<file path="src/rtl/fetch_stage.sv">
// Instruction-fetch stage: PC register, next-PC select, IF/ID pipeline register,
// and saturating stall/flush event counters for performance debug.
module fetch_stage #(
  parameter logic [31:0] RESET_PC  = 32'h0000_0000,
  parameter logic [31:0] NOP_INSTR = 32'h0000_0013,
  parameter int          CNT_W     = 16
) (
  input  logic             clk,
  input  logic             reset,
  input  logic             pc_write,
  input  logic             if_id_write,
  input  logic             flush_if_id,
  input  logic             pc_src,
  input  logic [31:0]      branch_target,
  input  logic [31:0]      instr_in,
  output logic [31:0]      pc_out,
  output logic [31:0]      if_id_pc,
  output logic [31:0]      if_id_pc_plus4,
  output logic [31:0]      if_id_instr,
  output logic             if_id_valid,
  output logic [CNT_W-1:0] stall_count,
  output logic [CNT_W-1:0] flush_count
);

  function automatic logic [CNT_W-1:0] sat_inc(input logic [CNT_W-1:0] cnt);
    return (&cnt) ? cnt : cnt + 1'b1;
  endfunction

  logic [31:0]      pc_p0;
  logic [31:0]      pc_plus4_p0;
  logic [31:0]      next_pc_p0;
  logic [31:0]      pc_p1;
  logic [31:0]      pc_plus4_p1;
  logic [31:0]      instr_p1;
  logic             vld_p1;
  logic [CNT_W-1:0] stall_cnt;
  logic [CNT_W-1:0] flush_cnt;

  // Stage p0: PC register and next-PC selection (redirect targets are word-aligned)
  assign pc_plus4_p0 = pc_p0 + 32'd4;
  assign next_pc_p0  = pc_src ? {branch_target[31:2], 2'b00} : pc_plus4_p0;

  always_ff @(posedge clk or posedge reset) begin
    if (reset) begin
      pc_p0 <= RESET_PC;
    end else if (pc_write) begin
      pc_p0 <= next_pc_p0;
    end
  end

  // Stage p1: IF/ID register; a flush wins over a held (stalled) register
  always_ff @(posedge clk or posedge reset) begin
    if (reset) begin
      pc_p1       <= 32'd0;
      pc_plus4_p1 <= 32'd4;
      instr_p1    <= NOP_INSTR;
      vld_p1      <= 1'b0;
    end else if (flush_if_id) begin
      pc_p1       <= pc_p0;
      pc_plus4_p1 <= pc_plus4_p0;
      instr_p1    <= NOP_INSTR;
      vld_p1      <= 1'b0;
    end else if (if_id_write) begin
      pc_p1       <= pc_p0;
      pc_plus4_p1 <= pc_plus4_p0;
      instr_p1    <= instr_in;
      vld_p1      <= 1'b1;
    end
  end

  always_ff @(posedge clk or posedge reset) begin
    if (reset) begin
      stall_cnt <= '0;
      flush_cnt <= '0;
    end else begin
      if (!if_id_write && !flush_if_id) stall_cnt <= sat_inc(stall_cnt);
      if (flush_if_id)                  flush_cnt <= sat_inc(flush_cnt);
    end
  end

  assign pc_out         = pc_p0;
  assign if_id_pc       = pc_p1;
  assign if_id_pc_plus4 = pc_plus4_p1;
  assign if_id_instr    = instr_p1;
  assign if_id_valid    = vld_p1;
  assign stall_count    = stall_cnt;
  assign flush_count    = flush_cnt;

endmodule

</file>
<file path="config.mk">
export PLATFORM = asap7
export DESIGN_NAME = fetch_stage
export DESIGN_NICKNAME = d
export VERILOG_FILES = /design/src/rtl/fetch_stage.sv
export SDC_FILE = /design/constraint.sdc
export NUM_CORES = 1
export LEC_CHECK = 0
export BUFFER_PORTS_ARGS = -buffer_cell BUFx3_ASAP7_75t_R
export CORE_MARGIN = 2.5
export CORE_UTILIZATION = 55
export CORNER = BC
export DETAILED_ROUTE_END_ITERATION = 8
export PLACE_DENSITY = 0.92
export SYNTH_ARGS = -nofsm -noshare
export SYNTH_HDL_FRONTEND = slang
export SYNTH_SLANG_ARGS = --single-unit
</file>
<file path="constraint.sdc">
# times in ps, capacitances in fF
create_clock -name clk -period 470 [get_ports clk]
set_clock_uncertainty 15 [all_clocks]
set_input_delay 23.5 -clock clk [delete_from_list [all_inputs] [get_ports clk]]
set_output_delay 23.5 -clock clk [all_outputs]
set_load 3 [all_outputs]
</file>
<file path="asap7_excerpts/config.mk">
# From asap7/config.mk (excerpt)
# A value set with ?= is a default, which the design's own settings replace.
export DONT_USE_CELLS          = *x1p*_ASAP7* *xp*_ASAP7*
export DONT_USE_CELLS          += SDF* ICG*
export PLACE_DENSITY ?= 0.60
export MIN_ROUTING_LAYER       ?= M2
export MIN_CLK_ROUTING_LAYER   ?= M4
export MAX_ROUTING_LAYER       ?= M7
</file>
<file path="asap7_excerpts/tech.lef">
# From asap7/lef/asap7_tech_1x_201209.lef (excerpt)
LAYER M2
  TYPE ROUTING ;
  DIRECTION HORIZONTAL ;
  WIDTH 0.018 ;
  PITCH 0.045 0.036 ;
END M2
LAYER M3
  TYPE ROUTING ;
  DIRECTION VERTICAL ;
  PITCH 0.036 ;
  WIDTH 0.018 ;
END M3
LAYER M4
  TYPE ROUTING ;
  DIRECTION HORIZONTAL ;
  PITCH 0.048 ;
  WIDTH 0.024 ;
END M4
LAYER M5
  TYPE ROUTING ;
  DIRECTION VERTICAL ;
  PITCH 0.048 ;
  WIDTH 0.024 ;
END M5
LAYER M6
  TYPE ROUTING ;
  DIRECTION HORIZONTAL ;
  PITCH 0.064 ;
  WIDTH 0.032 ;
END M6
LAYER M7
  TYPE ROUTING ;
  DIRECTION VERTICAL ;
  PITCH 0.064 ;
  WIDTH 0.032 ;
  TYPE ROUTING ;
  DIRECTION VERTICAL ;
END M7
# From asap7/lef/asap7sc7p5t_28_R_1x_220121a.lef (excerpt)
SITE asap7sc7p5t
  CLASS CORE ;
  SIZE 0.054 BY 0.270 ;
END asap7sc7p5t
</file>
<file path="asap7_excerpts/setRC.tcl">
# From asap7/setRC.tcl (excerpt)
# Resistance in kohm and capacitance in fF, per um of wire. Final timing uses extracted values instead.
set_layer_rc -layer M2 -resistance 4.62311E-02 -capacitance 1.84542E-01
set_layer_rc -layer M3 -resistance 3.63251E-02 -capacitance 1.53955E-01
set_layer_rc -layer M4 -resistance 2.03083E-02 -capacitance 1.89434E-01
set_layer_rc -layer M5 -resistance 1.93005E-02 -capacitance 1.71593E-01
set_layer_rc -layer M6 -resistance 1.18619E-02 -capacitance 1.76146E-01
set_layer_rc -layer M7 -resistance 1.25311E-02 -capacitance 1.47030E-01
set_wire_rc -signal -resistance 3.23151E-02 -capacitance 1.73323E-01
set_wire_rc -clock -resistance 5.13971E-02 -capacitance 1.44549E-01
</file>
<file path="asap7_excerpts/cells.lib">
/* An excerpt, not the whole library; the values are those that the flow read. Cells: for some kinds
   of gate, the type with the most instances after synthesis (run 1). It also covers part of the
   worst setup path after layout (run 1). Some of that path's arcs have their delay table, in full.
   The other tables are samples, cut to their first index points. Units and nominal conditions, the
   same in each file, are given once. Everything else is left out. */
/* asap7/lib/NLDM/asap7sc7p5t_INVBUF_RVT_FF_nldm_220122.lib.gz */
library (asap7sc7p5t_INVBUF_RVT_FF_nldm_211120) {
  delay_model : table_lookup;
  capacitive_load_unit (1,ff);
  leakage_power_unit : "1pW";
  time_unit : "1ps";
  voltage_unit : "1V";
  nom_temperature : 0;
  nom_voltage : 0.77;
  operating_conditions (PVT_0P77V_0C) {
    process : 1;
    temperature : 0;
    voltage : 0.77;
  }
  power_lut_template (power_template_7x7_x1) {
    variable_1 : input_transition_time;
    variable_2 : total_output_net_capacitance;
  }
  cell (INVx1_ASAP7_75t_R) {
    area : 0.04374;
    leakage_power () {
      value : 32.6162;
    }
    pin (Y) {
      direction : output;
      function : "!A";
      internal_power () {
        related_pin : "A";
        rise_power (power_template_7x7_x1) {
          index_1 ("5, 10, 20");
          index_2 ("0.72, 1.44");
          values ( \
            "0.156114, 0.160783", \
            "0.150311, 0.153121", \
            "0.152338, 0.153436" \
          );
        }
      }
    }
    pin (A) {
      direction : input;
      capacitance : 0.683716;
      rise_capacitance : 0.683678;
      fall_capacitance : 0.683716;
    }
  }
}
/* asap7/lib/NLDM/asap7sc7p5t_SIMPLE_RVT_FF_nldm_211120.lib.gz */
library (asap7sc7p5t_SIMPLE_RVT_FF_nldm_250407) {
  lu_table_template (delay_template_7x7) {
    variable_1 : input_net_transition;
    variable_2 : total_output_net_capacitance;
  }
  cell (NAND2x1_ASAP7_75t_R) {
    area : 0.08748;
    cell_leakage_power : 73.0228;
    leakage_power () {
      value : 73.0228;
    }
    pin (Y) {
      direction : output;
      function : "(!A) + (!B)";
    }
    pin (A) {
      direction : input;
      capacitance : 1.07898;
      rise_capacitance : 1.07898;
      fall_capacitance : 1.04531;
    }
    pin (B) {
      direction : input;
      capacitance : 1.08055;
      rise_capacitance : 1.07894;
      fall_capacitance : 1.08055;
    }
  }
  cell (NAND3x1_ASAP7_75t_R) {
    area : 0.16038;
    pin (Y) {
      direction : output;
      function : "(!A) + (!B) + (!C)";
      timing () {
        related_pin : "C";
        timing_sense : negative_unate;
        timing_type : combinational;
        cell_rise (delay_template_7x7) {
          index_1 ("5, 10, 20, 40, 80, 160, 320");
          index_2 ("0.72, 1.44, 2.88, 5.76, 11.52, 23.04, 46.08");
          values ( \
            "10.8829, 12.9302, 16.903, 24.6576, 39.9629, 70.4308, 131.238", \
            "12.5021, 14.5585, 18.5541, 26.3416, 41.675, 72.1383, 132.94", \
            "15.8824, 17.9823, 21.9882, 29.7872, 45.1398, 75.6338, 136.461", \
            "21.3146, 23.981, 28.7165, 36.8085, 52.1741, 82.6925, 143.536", \
            "29.3303, 32.8168, 38.9206, 49.321, 66.3438, 96.8911, 157.764", \
            "41.6878, 46.1812, 53.8823, 67.5979, 89.7058, 125.17, 186.273", \
            "61.5529, 67.1252, 77.2317, 94.8229, 123.673, 170.141, 242.451" \
          );
        }
      }
    }
    pin (A) {
      direction : input;
      capacitance : 1.42068;
      rise_capacitance : 1.41627;
      fall_capacitance : 1.42068;
    }
    pin (B) {
      direction : input;
      capacitance : 1.38196;
      rise_capacitance : 1.38196;
      fall_capacitance : 1.33708;
    }
    pin (C) {
      direction : input;
      capacitance : 1.33341;
      rise_capacitance : 1.33341;
      fall_capacitance : 1.28371;
    }
  }
  cell (OR4x2_ASAP7_75t_R) {
    area : 0.11664;
    pin (Y) {
      direction : output;
      function : "(A) + (B) + (C) + (D)";
      timing () {
        related_pin : "C";
        timing_sense : positive_unate;
        timing_type : combinational;
        cell_fall (delay_template_7x7) {
          index_1 ("5, 10, 20, 40, 80, 160, 320");
          index_2 ("1.44, 2.88, 5.76, 11.52, 23.04, 46.08, 92.16");
          values ( \
            "31.1404, 34.4198, 39.6615, 48.251, 63.0678, 90.5529, 144.235", \
            "32.0426, 35.3186, 40.5636, 49.1541, 63.989, 91.433, 145.147", \
            "33.772, 37.0467, 42.2917, 50.8846, 65.7045, 93.1941, 146.891", \
            "37.1491, 40.4303, 45.6838, 54.2735, 69.1358, 96.5985, 150.297", \
            "42.4906, 45.891, 51.3268, 60.1022, 75.159, 102.717, 156.422", \
            "51.7701, 55.3121, 60.8943, 69.8834, 85.1029, 112.961, 166.775", \
            "67.8466, 71.6508, 77.6112, 86.9934, 102.537, 130.508, 184.479" \
          );
        }
      }
    }
    pin (A) {
      direction : input;
      capacitance : 0.656953;
      rise_capacitance : 0.656953;
      fall_capacitance : 0.655805;
    }
    pin (B) {
      direction : input;
      capacitance : 0.61397;
      rise_capacitance : 0.602273;
      fall_capacitance : 0.61397;
    }
    pin (C) {
      direction : input;
      capacitance : 0.611683;
      rise_capacitance : 0.599487;
      fall_capacitance : 0.611683;
    }
    pin (D) {
      direction : input;
      capacitance : 0.629715;
      rise_capacitance : 0.616013;
      fall_capacitance : 0.629715;
    }
  }
}
/* asap7/lib/NLDM/asap7sc7p5t_SEQ_RVT_FF_nldm_220123.lib */
library (asap7sc7p5t_SEQ_RVT_FF_nldm_220123) {
  power_lut_template (passive_power_template_7x1) {
    variable_1 : input_transition_time;
  }
  cell (DFFASRHQNx1_ASAP7_75t_R) {
    area : 0.37908;
    leakage_power () {
      value : 190.671;
    }
    pin (QN) {
      direction : output;
      function : "IQN";
    }
    pin (CLK) {
      direction : input;
      capacitance : 0.503152;
      rise_capacitance : 0.503152;
      fall_capacitance : 0.502958;
      internal_power () {
        when : "(!D * !RESETN * !SETN * !QN)";
        rise_power (passive_power_template_7x1) {
          index_1 ("5, 10");
          values ( \
            "0.3345, 0.32966" \
          );
        }
      }
    }
    pin (D) {
      direction : input;
      capacitance : 0.623429;
      rise_capacitance : 0.623429;
      fall_capacitance : 0.620511;
    }
    pin (RESETN) {
      direction : input;
      capacitance : 0.802909;
      rise_capacitance : 0.802909;
      fall_capacitance : 0.800303;
    }
    pin (SETN) {
      direction : input;
      capacitance : 1.16446;
      rise_capacitance : 1.16211;
      fall_capacitance : 1.16446;
    }
    ff (IQN,IQNN) {
      clear : "!SETN";
      clocked_on : "CLK";
      next_state : "!D";
      preset : "!RESETN";
    }
  }
}
</file>
== After elaboration in Yosys (flattened, before gate mapping) ==
Index checks and enable logic that the tools add are counted.
Word-level totals
  bits of input ports: 70
  bits in registers: 161
  output and inout port bits: 161
Operators by class
  reduce and logical (&&, ||, !) cells: 8
  bitwise operators: 2
  add/subtract/negate cells: 3
  mux-type cells: 9
Operator list (number)
  two-way mux 32 bit: 7
  adder 16 x 1 -> 16 bit, second input constant: 2
  adder 32 x 3 -> 32 bit, second input constant: 1
  AND reduction 16 bit: 2
  AND reduction 2 bit: 2
  zero test 1 bit: 2
  two-way mux 1 bit: 2
  NOT 1 bit: 2
  nonzero test 2 bit: 1
  logical AND 1 bit: 1

== Longest topological paths before layout ==
Gate-level depths: netlist (run 1).
  word-level depth: 3
  depth in mapped cells: 7
  gate-level depth less buffers: 5

== Least setup slack after synthesis (run 1) ==
Ideal clock, no wire load.
  path kind: register -> register
  start point: register pc_p0[3] (netlist: pc_out[3])
  end point: register pc_p0[27] (netlist: pc_out[27])
  setup slack: 217.5 ps
  stages on the path, launching flop included: 6
  buffers on the path: 0
  data arrival time: 222.7 ps
  period minus slack after synthesis: 252.5 ps
  library setup time: 14.8 ps
  cells stage by stage: DFFASRHQNx1 -> OR5x2 -> OR5x2 -> OR4x2 -> NAND3x1 -> AND3x2
Between the ends
  longest elaborated chain between the ends: 2
Ends and longest elaborated chain
  start, declared: RTL line 29  | logic [31:0] pc_p0;
  start signal, assigned: RTL line 47  | pc_p0 <= next_pc_p0;
  adder 32 x 3 -> 32 bit: RTL line 40  | assign pc_plus4_p0 = pc_p0 + 32'd4;
  two-way mux 32 bit: RTL line 41  | assign next_pc_p0 = pc_src ? {branch_target[31:2], 2'b00} : pc_plus4_p0;
Every way passes these cells.
A chain may end at the register's enable or synchronous reset.

== Final worst setup path (run 1) ==
  start point: register pc_p0[2] (netlist: pc_out[2])
  end point: register pc_p0[19] (netlist: pc_out[19])
The elaborated chain is that of the path after synthesis.

== Use of the excerpt's cells after synthesis (run 1) ==
Cells by type
  INVx1: number 161, area 7.042 um^2
  DFFASRHQNx1: number 155, area 58.757 um^2
  NAND2x1: number 69, area 6.036 um^2
  NAND3x1: number 8, area 1.283 um^2
  OR4x2: number 3, area 0.350 um^2
  other types (32): number 436, area 44.717 um^2
  all cells: number 832, area 118.185 um^2

== Cell delays on the worst setup path of the routed design (run 1) ==
With extracted wires. A load is pins plus wire; the timer also models wire resistance, so a delay can differ from the table's value at that load.
Launch
  path kind: register -> register
  launch clock arrival: 62.1 ps
Arcs
  DFFASRHQNx1: timing arc CLK -> QN, edges rise -> fall, wire delay to the input 0.0 ps, input transition 13.4 ps, fanout 8, load 7.27 fF, arc delay 62.6 ps
  OR5x2: timing arc A -> Y, edges fall -> fall, wire delay to the input 0.8 ps, input transition 49.6 ps, fanout 7, load 6.06 fF, arc delay 52.3 ps
  OR3x1: timing arc B -> Y, edges fall -> fall, wire delay to the input 1.7 ps, input transition 28.4 ps, fanout 17, load 18.46 fF, arc delay 65.7 ps
  OR4x2: timing arc C -> Y, edges fall -> fall, wire delay to the input 5.1 ps, input transition 102.8 ps, fanout 5, load 7.07 fF, arc delay 55.5 ps
  NAND3x1: timing arc C -> Y, edges fall -> rise, wire delay to the input 1.3 ps, input transition 29.7 ps, fanout 1, load 1.00 fF, arc delay 19.4 ps
  AND3x1: timing arc A -> Y, edges rise -> rise, wire delay to the input 0.1 ps, input transition 23.4 ps, fanout 1, load 0.91 fF, arc delay 21.1 ps
End of the path
  data arrival time: 347.7 ps
  data required time: 503.0 ps
  setup slack: 155.2 ps

==> impl_metrics.json, run 1 <==
{
  "cts_resized": 0,
  "synth-main-ff-cell": "DFFASRHQNx1",
  "final_cell_mix": "BUFx2 (242), BUFx3 (226), INVx1 (159)",
  "grt.total_usage_pct": 12.1,
  "critPathMaxFanout": 17,
  "path_cells": "OR5x2 > OR3x1 > OR4x2 > NAND3x1 > AND3x1",
  "synth.ff_latch_count": 155,
  "syn_inst": 832,
  "period_needed_ps": 315,
  "die_h_um": 19.7,
  "critPathKind": "reg2reg",
  "synth_seq_area_share_pct": 49.7,
  "num_rows": 53,
  "worst_pin_slew_ps": 307,
  "diodes": 0,
  "ant_nets": 0,
  "yosys.area_share.simple_pct": 20.0,
  "num_vias": 10700,
  "critPathMaxStageDelay_ps": 66,
  "cts.sinks": 155,
  "finalSetupTns_ps": 0,
  "max_freq_mhz": 3180,
  "slew_violations": 0,
  "die_x_um": 19.7,
  "synth_xor_area_share_pct": 4.81,
  "arrival_ps": 348,
  "grt_pass1_vias": 9966,
  "setup_viol": 0,
  "synth_compound_area_share_pct": 15.9,
  "critical_path.slowest_cell": "OR3x1",
  "finalHoldViolations": 0,
  "vias_per_cell": 6.96,
  "yosys_warnings": 1,
  "powerDensity_nw_per_um2": 10300,
  "syn2layout_area_growth_pct": 42.3,
  "ctsLongestPathBuffers": 2,
  "ios": 231,
  "drc": 0,
  "cts_max_level": 4,
  "vdd_drop_max_mv": 4.27,
  "syn-cell-area_um2": 118,
  "hold_buffers": 239,
  "clk_pin_slew_ps": 15,
  "post-route-period-util_pct": 67.0,
  "post-cts-setup-buffers": 0,
  "drt-initial-drc-count": 367,
  "port_buffers": 222,
  "numCtsBuffers": 17,
  "clk_latency_ps": 64,
  "drt-total-wl_mm": 3.96,
  "grt_setup_unrepaired": "false",
  "cts_tree": "built",
  "status": "finished, final reports clean",
  "grt_pass1_wl_mm": 5.86,
  "power_w": 0.00173,
  "grt.overflow.total": 0,
  "root_buffer": "BUFx4",
  "dp_hpwl_mm": 2.31,
  "syn_area_per_cell_um2": 0.142,
  "drive_above_1_share_pct": 46.7,
  "dieArea_um2": 386,
  "start_util_pct": 56.6,
  "gp_congestion": 0.557,
  "hold_path.class": "in2reg",
  "nets": 1493,
  "synth_comb_area_leader": "simple AND/OR/NAND/NOR gates",
  "postSynth.asyncResetShare_pct": 100,
  "layout_commonest_cell": "BUFx2",
  "firstDrtPassIters": 4,
  "max-slew-margin-rel_pct": 4.14,
  "grt_start_max_net_pins": 84,
  "wl_per_cell_um": 2.57,
  "crit_path_end_kind": "register",
  "core_um2": 209,
  "drv_cap": 0,
  "synth_fa_ha_area_share_pct": 0,
  "power.leakage_nw": 86.4,
  "critPathRequiredTime_ps": 503,
  "synth_cell_types": 37,
  "holdWs_ps": 2.37,
  "start_kind": "register"
}
## Yosys cell counts, types with 2 or more instances
cell type | count | area [um^2]
NAND3x1 | 8 | 1.28
INVx1 | 161 | 7.04
AO21x1 | 44 | 3.85
NAND2x1 | 69 | 6.04
OA222x2 | 5 | 0.875
OA22x2 | 10 | 1.46
NOR3x1 | 2 | 0.321
OR3x1 | 44 | 3.85
NOR2x1 | 23 | 2.01
OA21x2 | 38 | 3.88
AO221x1 | 2 | 0.292
OR4x1 | 21 | 2.14
OR4x2 | 3 | 0.350
BUFx3 | 5 | 0.437
AND4x1 | 3 | 0.306
XNOR2x1 | 5 | 0.875
OR5x2 | 2 | 0.262
DFFASRHQNx1 | 155 | 58.8
XNOR2x2 | 29 | 4.65
AO22x1 | 7 | 0.919
OR2x2 | 10 | 0.875
OAI21x1 | 16 | 1.87
OA211x2 | 34 | 3.97
BUFx2 | 49 | 3.57
OR5x1 | 3 | 0.350
AO32x1 | 6 | 0.700
AND2x2 | 34 | 2.97
AOI21x1 | 7 | 0.816
AND3x1 | 29 | 2.54
## area by class of cell
type,count,area [um^2]
multi-input combinational,459,48.2
sequential,155,58.8
clock inverter,13,2.70
tap,106,3.09
fill,760,40.5
inverter,161,7.09
tie,161,7.04
timing repair buffer,468,37.4
clock buffer,19,3.83
## path summary, 6_finish.rpt
kind                                                  end  slack, ps                          start  cells after the start
max reg2reg                        pc_out[19]$_DFFE_PP0P_        155          pc_out[2]$_DFFE_PP0P_                      5
min reg2reg                 if_id_pc_plus4[5]$_DFFE_PP0P_         24  if_id_pc_plus4[5]$_DFFE_PP0P_                      1
min in group asynchronous     if_id_instr[12]$_DFFE_PP0P_          4                          reset                      4
max                                pc_out[19]$_DFFE_PP0P_        155          pc_out[2]$_DFFE_PP0P_                      5
min                           if_id_instr[11]$_DFFE_PP0P_          2                   instr_in[11]                      5
max in group asynchronous  if_id_pc_plus4[26]$_DFFE_PP0P_        309                          reset                      5
## metal layers
metal	wire, um	vias up	GRT usage (%)
M2	1020	5661	22.3
M7	0	-	0
M6	1	0	0
M4	702	170	6.87
M1	-	3711	-
M3	2040	1189	26.0
M5	193	2	3.61
## sequential cells by signal, indices dropped and copies added (netlist names)
name and count:
if_id_pc_plus4 30, stall_count 16, if_id_valid 1, pc_out 30
flush_count 16, if_id_instr 32, if_id_pc 30
## critical path, delay by kind of cell, from the launching register on
kind / cells / cell delay (ps)
flops: 1 / 63
simple gates: 5 / 214
## through the flow
stage	instance area [um^2]	worst slack [ps]	cells	util, %
6_report	168	155	1542	80.6
5_1_grt	168	151	1542	80.6
4_1_cts	168	165	1539	80.5
3_5_place_dp	144	170	1268	69.0
3_3_place_gp	144	174	1268	69.0
2_1_floorplan	125	25.6	991	-
## cells by family after synthesis
group | count (synthesis)
AOI/OAI and AO/OA | 170
other | 2
xor gates and xnor gates | 35
and+or+nand+nor | 254
buffers and inverters | 216
DFF | 155
## report_power, final
part	switching, W	internal [W]	total (W)
combinational	0.000303	0.000318	0.000621
sequential	0.0000963	0.000526	0.000622
clock	0.000238	0.000253	0.000492
total	0.000637	0.00110	0.00173
Note: power is estimated with default switching activity, not from simulation.
==> inputs of run 2 (changes only) <==
--- a/config.mk
+++ b/config.mk
@@ -7,10 +7,10 @@
 export LEC_CHECK = 0
 export BUFFER_PORTS_ARGS = -buffer_cell BUFx3_ASAP7_75t_R
 export CORE_MARGIN = 2.5
-export CORE_UTILIZATION = 55
+export CORE_UTILIZATION = 49
 export CORNER = BC
 export DETAILED_ROUTE_END_ITERATION = 8
-export PLACE_DENSITY = 0.92
+export PLACE_DENSITY = 0.87
 export SYNTH_ARGS = -nofsm -noshare
 export SYNTH_HDL_FRONTEND = slang
 export SYNTH_SLANG_ARGS = --single-unit
==> constraint.sdc (replaced) <==
# times in ps, capacitances in fF
create_clock -name clk -period 275 [get_ports clk]
set_clock_uncertainty 15 [all_clocks]
set_input_delay 13.75 -clock clk [delete_from_list [all_inputs] [get_ports clk]]
set_output_delay 13.75 -clock clk [all_outputs]
set_load 3 [all_outputs]
==> run 2 against run 1 <==
Hold slack worse by 1.4 ps; core utilization decreased by 6.7 points; critical path type unchanged; cell count rose by 4.5%; critical path depth rose by 4; design area is 2.6% higher; setup slack lost 150 ps; clock power is 63% higher; non-clock buffer count grew 64.
==> impl_metrics.json, run 2 (synthesis results as in run 1) <==
{
  "wl_m4_um": 688,
  "num_rows": 56,
  "arrival_ps": 305,
  "drive_above_1_share_pct": 49.1,
  "pwr-share-clk_pct": 27.1,
  "firstDrtPassIters": 4,
  "hold_path.class": "in2reg",
  "stdcell_count": 1612,
  "finalHoldViolations": 0,
  "wl_m2_mm": 1.10,
  "p_seq_share_pct": 35.0,
  "die_h_um": 20.5,
  "combPwrFrac_pct": 37.8,
  "cts.sinks": 155,
  "drc": 0,
  "nets": 1557,
  "crit_path_end_kind": "register",
  "worst_pin_slew_ps": 178,
  "largest_reg_flops": 32,
  "cts_max_level": 4,
  "wl_per_cell_um": 2.43,
  "clk_pin_slew_ps": 12,
  "drt-initial-drc-count": 290,
  "nFillCells": 939,
  "finalSetupTns_ps": 0,
  "start_util_pct": 50.6,
  "clk_latency_ps": 64,
  "critPathMaxFanout": 6,
  "netSwitchingFraction_pct": 35.4,
  "grt_pass1_vias": 9772,
  "drv_cap": 0,
  "syn2layout_area_growth_pct": 45.9,
  "start_kind": "register",
  "vias_per_cell": 6.87,
  "ant_nets": 0,
  "grt_start_max_net_pins": 59,
  "power_w": 0.00296,
  "critPathKind": "reg2reg",
  "port_buffers": 222,
  "route.m3.wl_mm": 1.98,
  "period_needed_ps": 271,
  "grt.overflow.total": 0,
  "drt-total-wl_mm": 3.92,
  "seq_area_um2": 58.8,
  "cts_tree": "built",
  "ctsLongestPathBuffers": 2,
  "diodes": 0,
  "max-slew-margin-rel_pct": 44.4,
  "dp_hpwl_mm": 2.40,
  "finish.utilization_pct": 73.8,
  "power.leakage_nw": 90.7,
  "die_x_um": 20.5,
  "status": "finished, final reports clean",
  "layout_commonest_cell": "BUFx2",
  "powerDensity_nw_per_um2": 17100,
  "p_int_w": 0.00191,
  "dieArea_um2": 421,
  "critPathRequiredTime_ps": 309,
  "gp_congestion": 0.564,
  "root_buffer": "BUFx4",
  "post-route-period-util_pct": 98.5,
  "grt_pass1_wl_mm": 5.67,
  "ios": 231,
  "dp_cells": 1300,
  "core_um2": 234,
  "final_cell_mix": "BUFx2 (278), BUFx3 (250), INVx1 (159)",
  "multi_input_area_um2": 48.2,
  "grt.total_usage_pct": 10.5,
  "num_vias": 11100,
  "slew_violations": 0,
  "p_switching_w": 0.00105,
  "vdd_drop_max_mv": 5.65,
  "numCtsBuffers": 17,
  "setup_viol": 0,
  "max_freq_mhz": 3690
}
-- run 2: path summary, 6_finish.rpt --
path,slack [ps],depth (start not counted),to,start
worst max-delay path,4,9,pc_out[11]$_DFFE_PP0P_,pc_out[4]$_DFFE_PP0P_
worst min-delay path,1,6,pc_out[12]$_DFFE_PP0P_,branch_target[12]
worst max register to register,4,9,pc_out[11]$_DFFE_PP0P_,pc_out[4]$_DFFE_PP0P_
worst min register to register,24,1,if_id_pc_plus4[7]$_DFFE_PP0P_,if_id_pc_plus4[7]$_DFFE_PP0P_
max in group asynchronous,136,8,if_id_pc_plus4[5]$_DFFE_PP0P_,reset
min in group asynchronous,8,7,if_id_pc_plus4[2]$_DFFE_PP1P_,reset
-- run 2: area by class of cell --
cell class / instances / share of cell area, %
clock inverters: 12 / 0.600
tie cells: 161 / 4.08
clock buffers: 20 / 2.33
well taps: 112 / 1.89
multi-input cells: 459 / 28.0
repair buffers: 532 / 24.9
inverters: 161 / 4.11
flip-flops and latches: 155 / 34.1
-- run 2: per-layer routing --
layer  up-vias  global-route usage, %  part of all wire (%)
M7           -                      0                     0
M2        5876                   21.2                    28
M5          10                   2.74                   3.9
M4         157                   5.40                    18
M3        1193                   21.8                    50
M6           0                      0                     0
M1        3840                      -                     -
-- run 2: critical path, cell delays in order, from the launching register on --
cell and delay (ps):
DFFASRHQNx1 47, OR5x2 44, BUFx3 19, OR4x1 34, BUFx3 21, OR4x1 27
AO21x1 15, BUFx2 14, NAND2x1 8, BUFx2 13
-- run 2: what timing repair did --
item                       in CTS  in global routing
hold buffers                  267                 11
setup buffers                   0                  2
hold endpoints to repair      138                 14
setup endpoints to repair       0                  3
gates resized for setup         0                  1
-- run 2: per-stage QoR --
step | setup slack, ps | hold WS (ps) | instance area [um^2]
after floorplan | 22.5 | 3.23 | 125
after global placement | 19.1 | 16.7 | 147
after detailed placement | 17.8 | 17.2 | 147
after CTS | 2.68 | -10.1 | 171
after global routing | -0.562 | 0.0914 | 172
final | 4.10 | 1.01 | 172
-- run 2: power by group through the flow --
stage	logic (W)	clock network [W]	registers, W
after global routing	0.00116	0.000826	0.00104
after floorplan	0.000653	0	0.00103
after detailed placement	0.000986	0	0.00104
after global placement	0.000977	0	0.00104
after CTS	0.00110	0.000797	0.00103
final	0.00112	0.000802	0.00104
==> inputs of run 3 (changes only) <==
--- a/config.mk
+++ b/config.mk
@@ -11,6 +11,7 @@
 export CORNER = BC
 export DETAILED_ROUTE_END_ITERATION = 8
 export PLACE_DENSITY = 0.87
+export RECOVER_POWER = 25
 export SYNTH_ARGS = -nofsm -noshare
 export SYNTH_HDL_FRONTEND = slang
 export SYNTH_SLANG_ARGS = --single-unit
==> run 3 against run 2 <==
Sequential share of layout area is 0.090 points higher; combinational power barely moved; routed wire length down 0.26%; cell count unchanged; sequential power about the same; non-clock buffer count is the same; setup slack worse by 0.46 ps; maximum frequency shrank 0.17%; clock power about the same; largest cell class unchanged; largest power group unchanged.
==> impl_metrics.json, run 3 (synthesis results as in run 1) <==
{
  "port_buffers": 222,
  "num_vias": 11100,
  "rr_worst_depth": 9,
  "power.leakage_nw": 90.2,
  "drt-initial-drc-count": 298,
  "gr-usage-m3_pct": 21.8,
  "drv_cap": 0,
  "grt_use_m2_pct": 21.2,
  "die_x_um": 20.5,
  "crit_family": "simple AND/OR/NAND/NOR gates",
  "layout_commonest_cell": "BUFx2",
  "finish.utilization_pct": 73.6,
  "dp_hpwl_mm": 2.40,
  "hold_path.class": "in2reg",
  "vdd_drop_max_mv": 5.64,
  "cts_max_level": 4,
  "finalHoldViolations": 0,
  "grt.overflow.total": 0,
  "holdPathStages": 6,
  "reg2reg_slack_ps": 4,
  "critPathCapture": "pc_out[11]$_DFFE_PP0P_",
  "status": "finished, final reports clean",
  "path_cells": "OR5x2 > BUFx3 > OR4x1 > BUFx3 > OR4x1 > AO21x1 > BUFx2 > NAND2x1 > BUFx2",
  "finalSetupTns_ps": 0,
  "firstDrtPassIters": 6,
  "post-place-ws_ps": 17.8,
  "grt.total_usage_pct": 10.5,
  "setup_slack_ps": 3.64,
  "critPathBufInv": 4,
  "ctsLongestPathBuffers": 2,
  "dieArea_um2": 421,
  "busiest_layer": "M3",
  "root_buffer": "BUFx4",
  "startpoint": "pc_out[4]$_DFFE_PP0P_",
  "critPathMaxFanout": 6,
  "worst_pin_slew_ps": 195,
  "grt_pass1_wl_mm": 5.67,
  "final_cell_mix": "BUFx2 (283), BUFx3 (246), INVx1 (160)",
  "wl_per_cell_um": 2.43,
  "crit_path_end_kind": "register",
  "slew_violations": 0,
  "nets": 1557,
  "setup_viol": 0,
  "ios": 231,
  "syn2layout_area_growth_pct": 45.5,
  "period_needed_ps": 271,
  "arrival_ps": 305,
  "drc": 0,
  "critPathKind": "reg2reg",
  "nFillCells": 945,
  "cts.sinks": 155,
  "m4_usage_pct": 5.40,
  "critical_path.slowest_cell": "DFFASRHQNx1",
  "gp_congestion": 0.564,
  "drive_above_1_share_pct": 49.0,
  "r2r-start": "pc_out[4]$_DFFE_PP0P_",
  "clk_pin_slew_ps": 12,
  "vias_per_cell": 6.87,
  "ant_nets": 0,
  "critPathMaxStageDelay_ps": 47,
  "max_freq_mhz": 3690,
  "start_util_pct": 50.6,
  "numCtsBuffers": 17,
  "max-slew-margin-rel_pct": 39.0,
  "drt-total-wl_mm": 3.91,
  "largest_reg_flops": 32,
  "start_kind": "register",
  "num_rows": 56,
  "grt_pass1_vias": 9772,
  "cp_num_cells": 9,
  "clk_latency_ps": 64,
  "core_um2": 234,
  "post-route-period-util_pct": 98.7,
  "powerDensity_nw_per_um2": 17200,
  "critPathRequiredTime_ps": 309,
  "cts_tree": "built",
  "die_h_um": 20.5,
  "diodes": 0,
  "r2r-end": "pc_out[11]$_DFFE_PP0P_",
  "grt_start_max_net_pins": 59
}
-- run 3: cell count changes in the layout (fill, tap and decap cells not counted) --
cell and change:
BUFx3 -4, BUFx2 +5, INVx1 +1, INVx3 -1
BUFx24 -1
-- run 3: area by class of cell --
type / count / area, um^2 / area share (%)
Multi-Input combinational cell: 459 / 48.2 / 28.0
Tie cell: 161 / 7.04 / 4.09
Inverter: 161 / 7.06 / 4.10
Tap cell: 112 / 3.27 / 1.90
Sequential cell: 155 / 58.8 / 34.2
Clock inverter: 12 / 1.04 / 0.602
Clock buffer: 20 / 4.01 / 2.33
Timing Repair Buffer: 532 / 42.6 / 24.8
-- run 3: layer usage --
layer  up-vias  routed length (um)  share of wire [%]
M5           8                 155                4.0
M3        1174                1970                 50
M6           2                   0                  0
M2        5901                1110                 28
M1        3841                   -                  -
M7           -                   3              0.077
M4         156                 666                 17
-- run 3: repair_timing --
item,CTS,global route
hold buffers,267,11
setup buffers,0,2
gates resized for setup,0,1
setup endpoints to repair,0,3
hold endpoints to repair,138,14
-- run 3: metrics by stage --
step,cells,hold slack [ps],total power (W),instance area [um^2]
CTS,1599,-10.1,0.00292,171
detailed placement,1300,17.2,0.00203,147
global placement,1300,16.7,0.00202,147
finish,1612,0.959,0.00295,172
floorplan,991,3.23,0.00168,125
global route,1612,0.0914,0.00303,172
-- run 3: worst min path at each step --
stage	to	startpoint
final	pc_out[12]$_DFFE_PP0P_	branch_target[12]
after detailed placement	pc_out[14]$_DFFE_PP0P_	branch_target[14]
after floorplan	pc_out[14]$_DFFE_PP0P_	branch_target[14]
after CTS	if_id_instr[5]$_DFFE_PP0P_	instr_in[5]
after global placement	pc_out[14]$_DFFE_PP0P_	branch_target[14]
after global routing	pc_out[12]$_DFFE_PP0P_	branch_target[12]
-- run 3: tightest hold or removal path, cell delays in order --
cell	delay, ps
BUFx2	10
BUFx2	12
BUFx3	12
BUFx2	12
OA222x2	18
BUFx2	13
-- run 3: power by group --
group | switching, W | total [W] | internal (W)
logic | 0.000541 | 0.00112 | 0.000574
clock network | 0.000367 | 0.000801 | 0.000434
registers | 0.000137 | 0.00104 | 0.000899
total | 0.00105 | 0.00295 | 0.00191
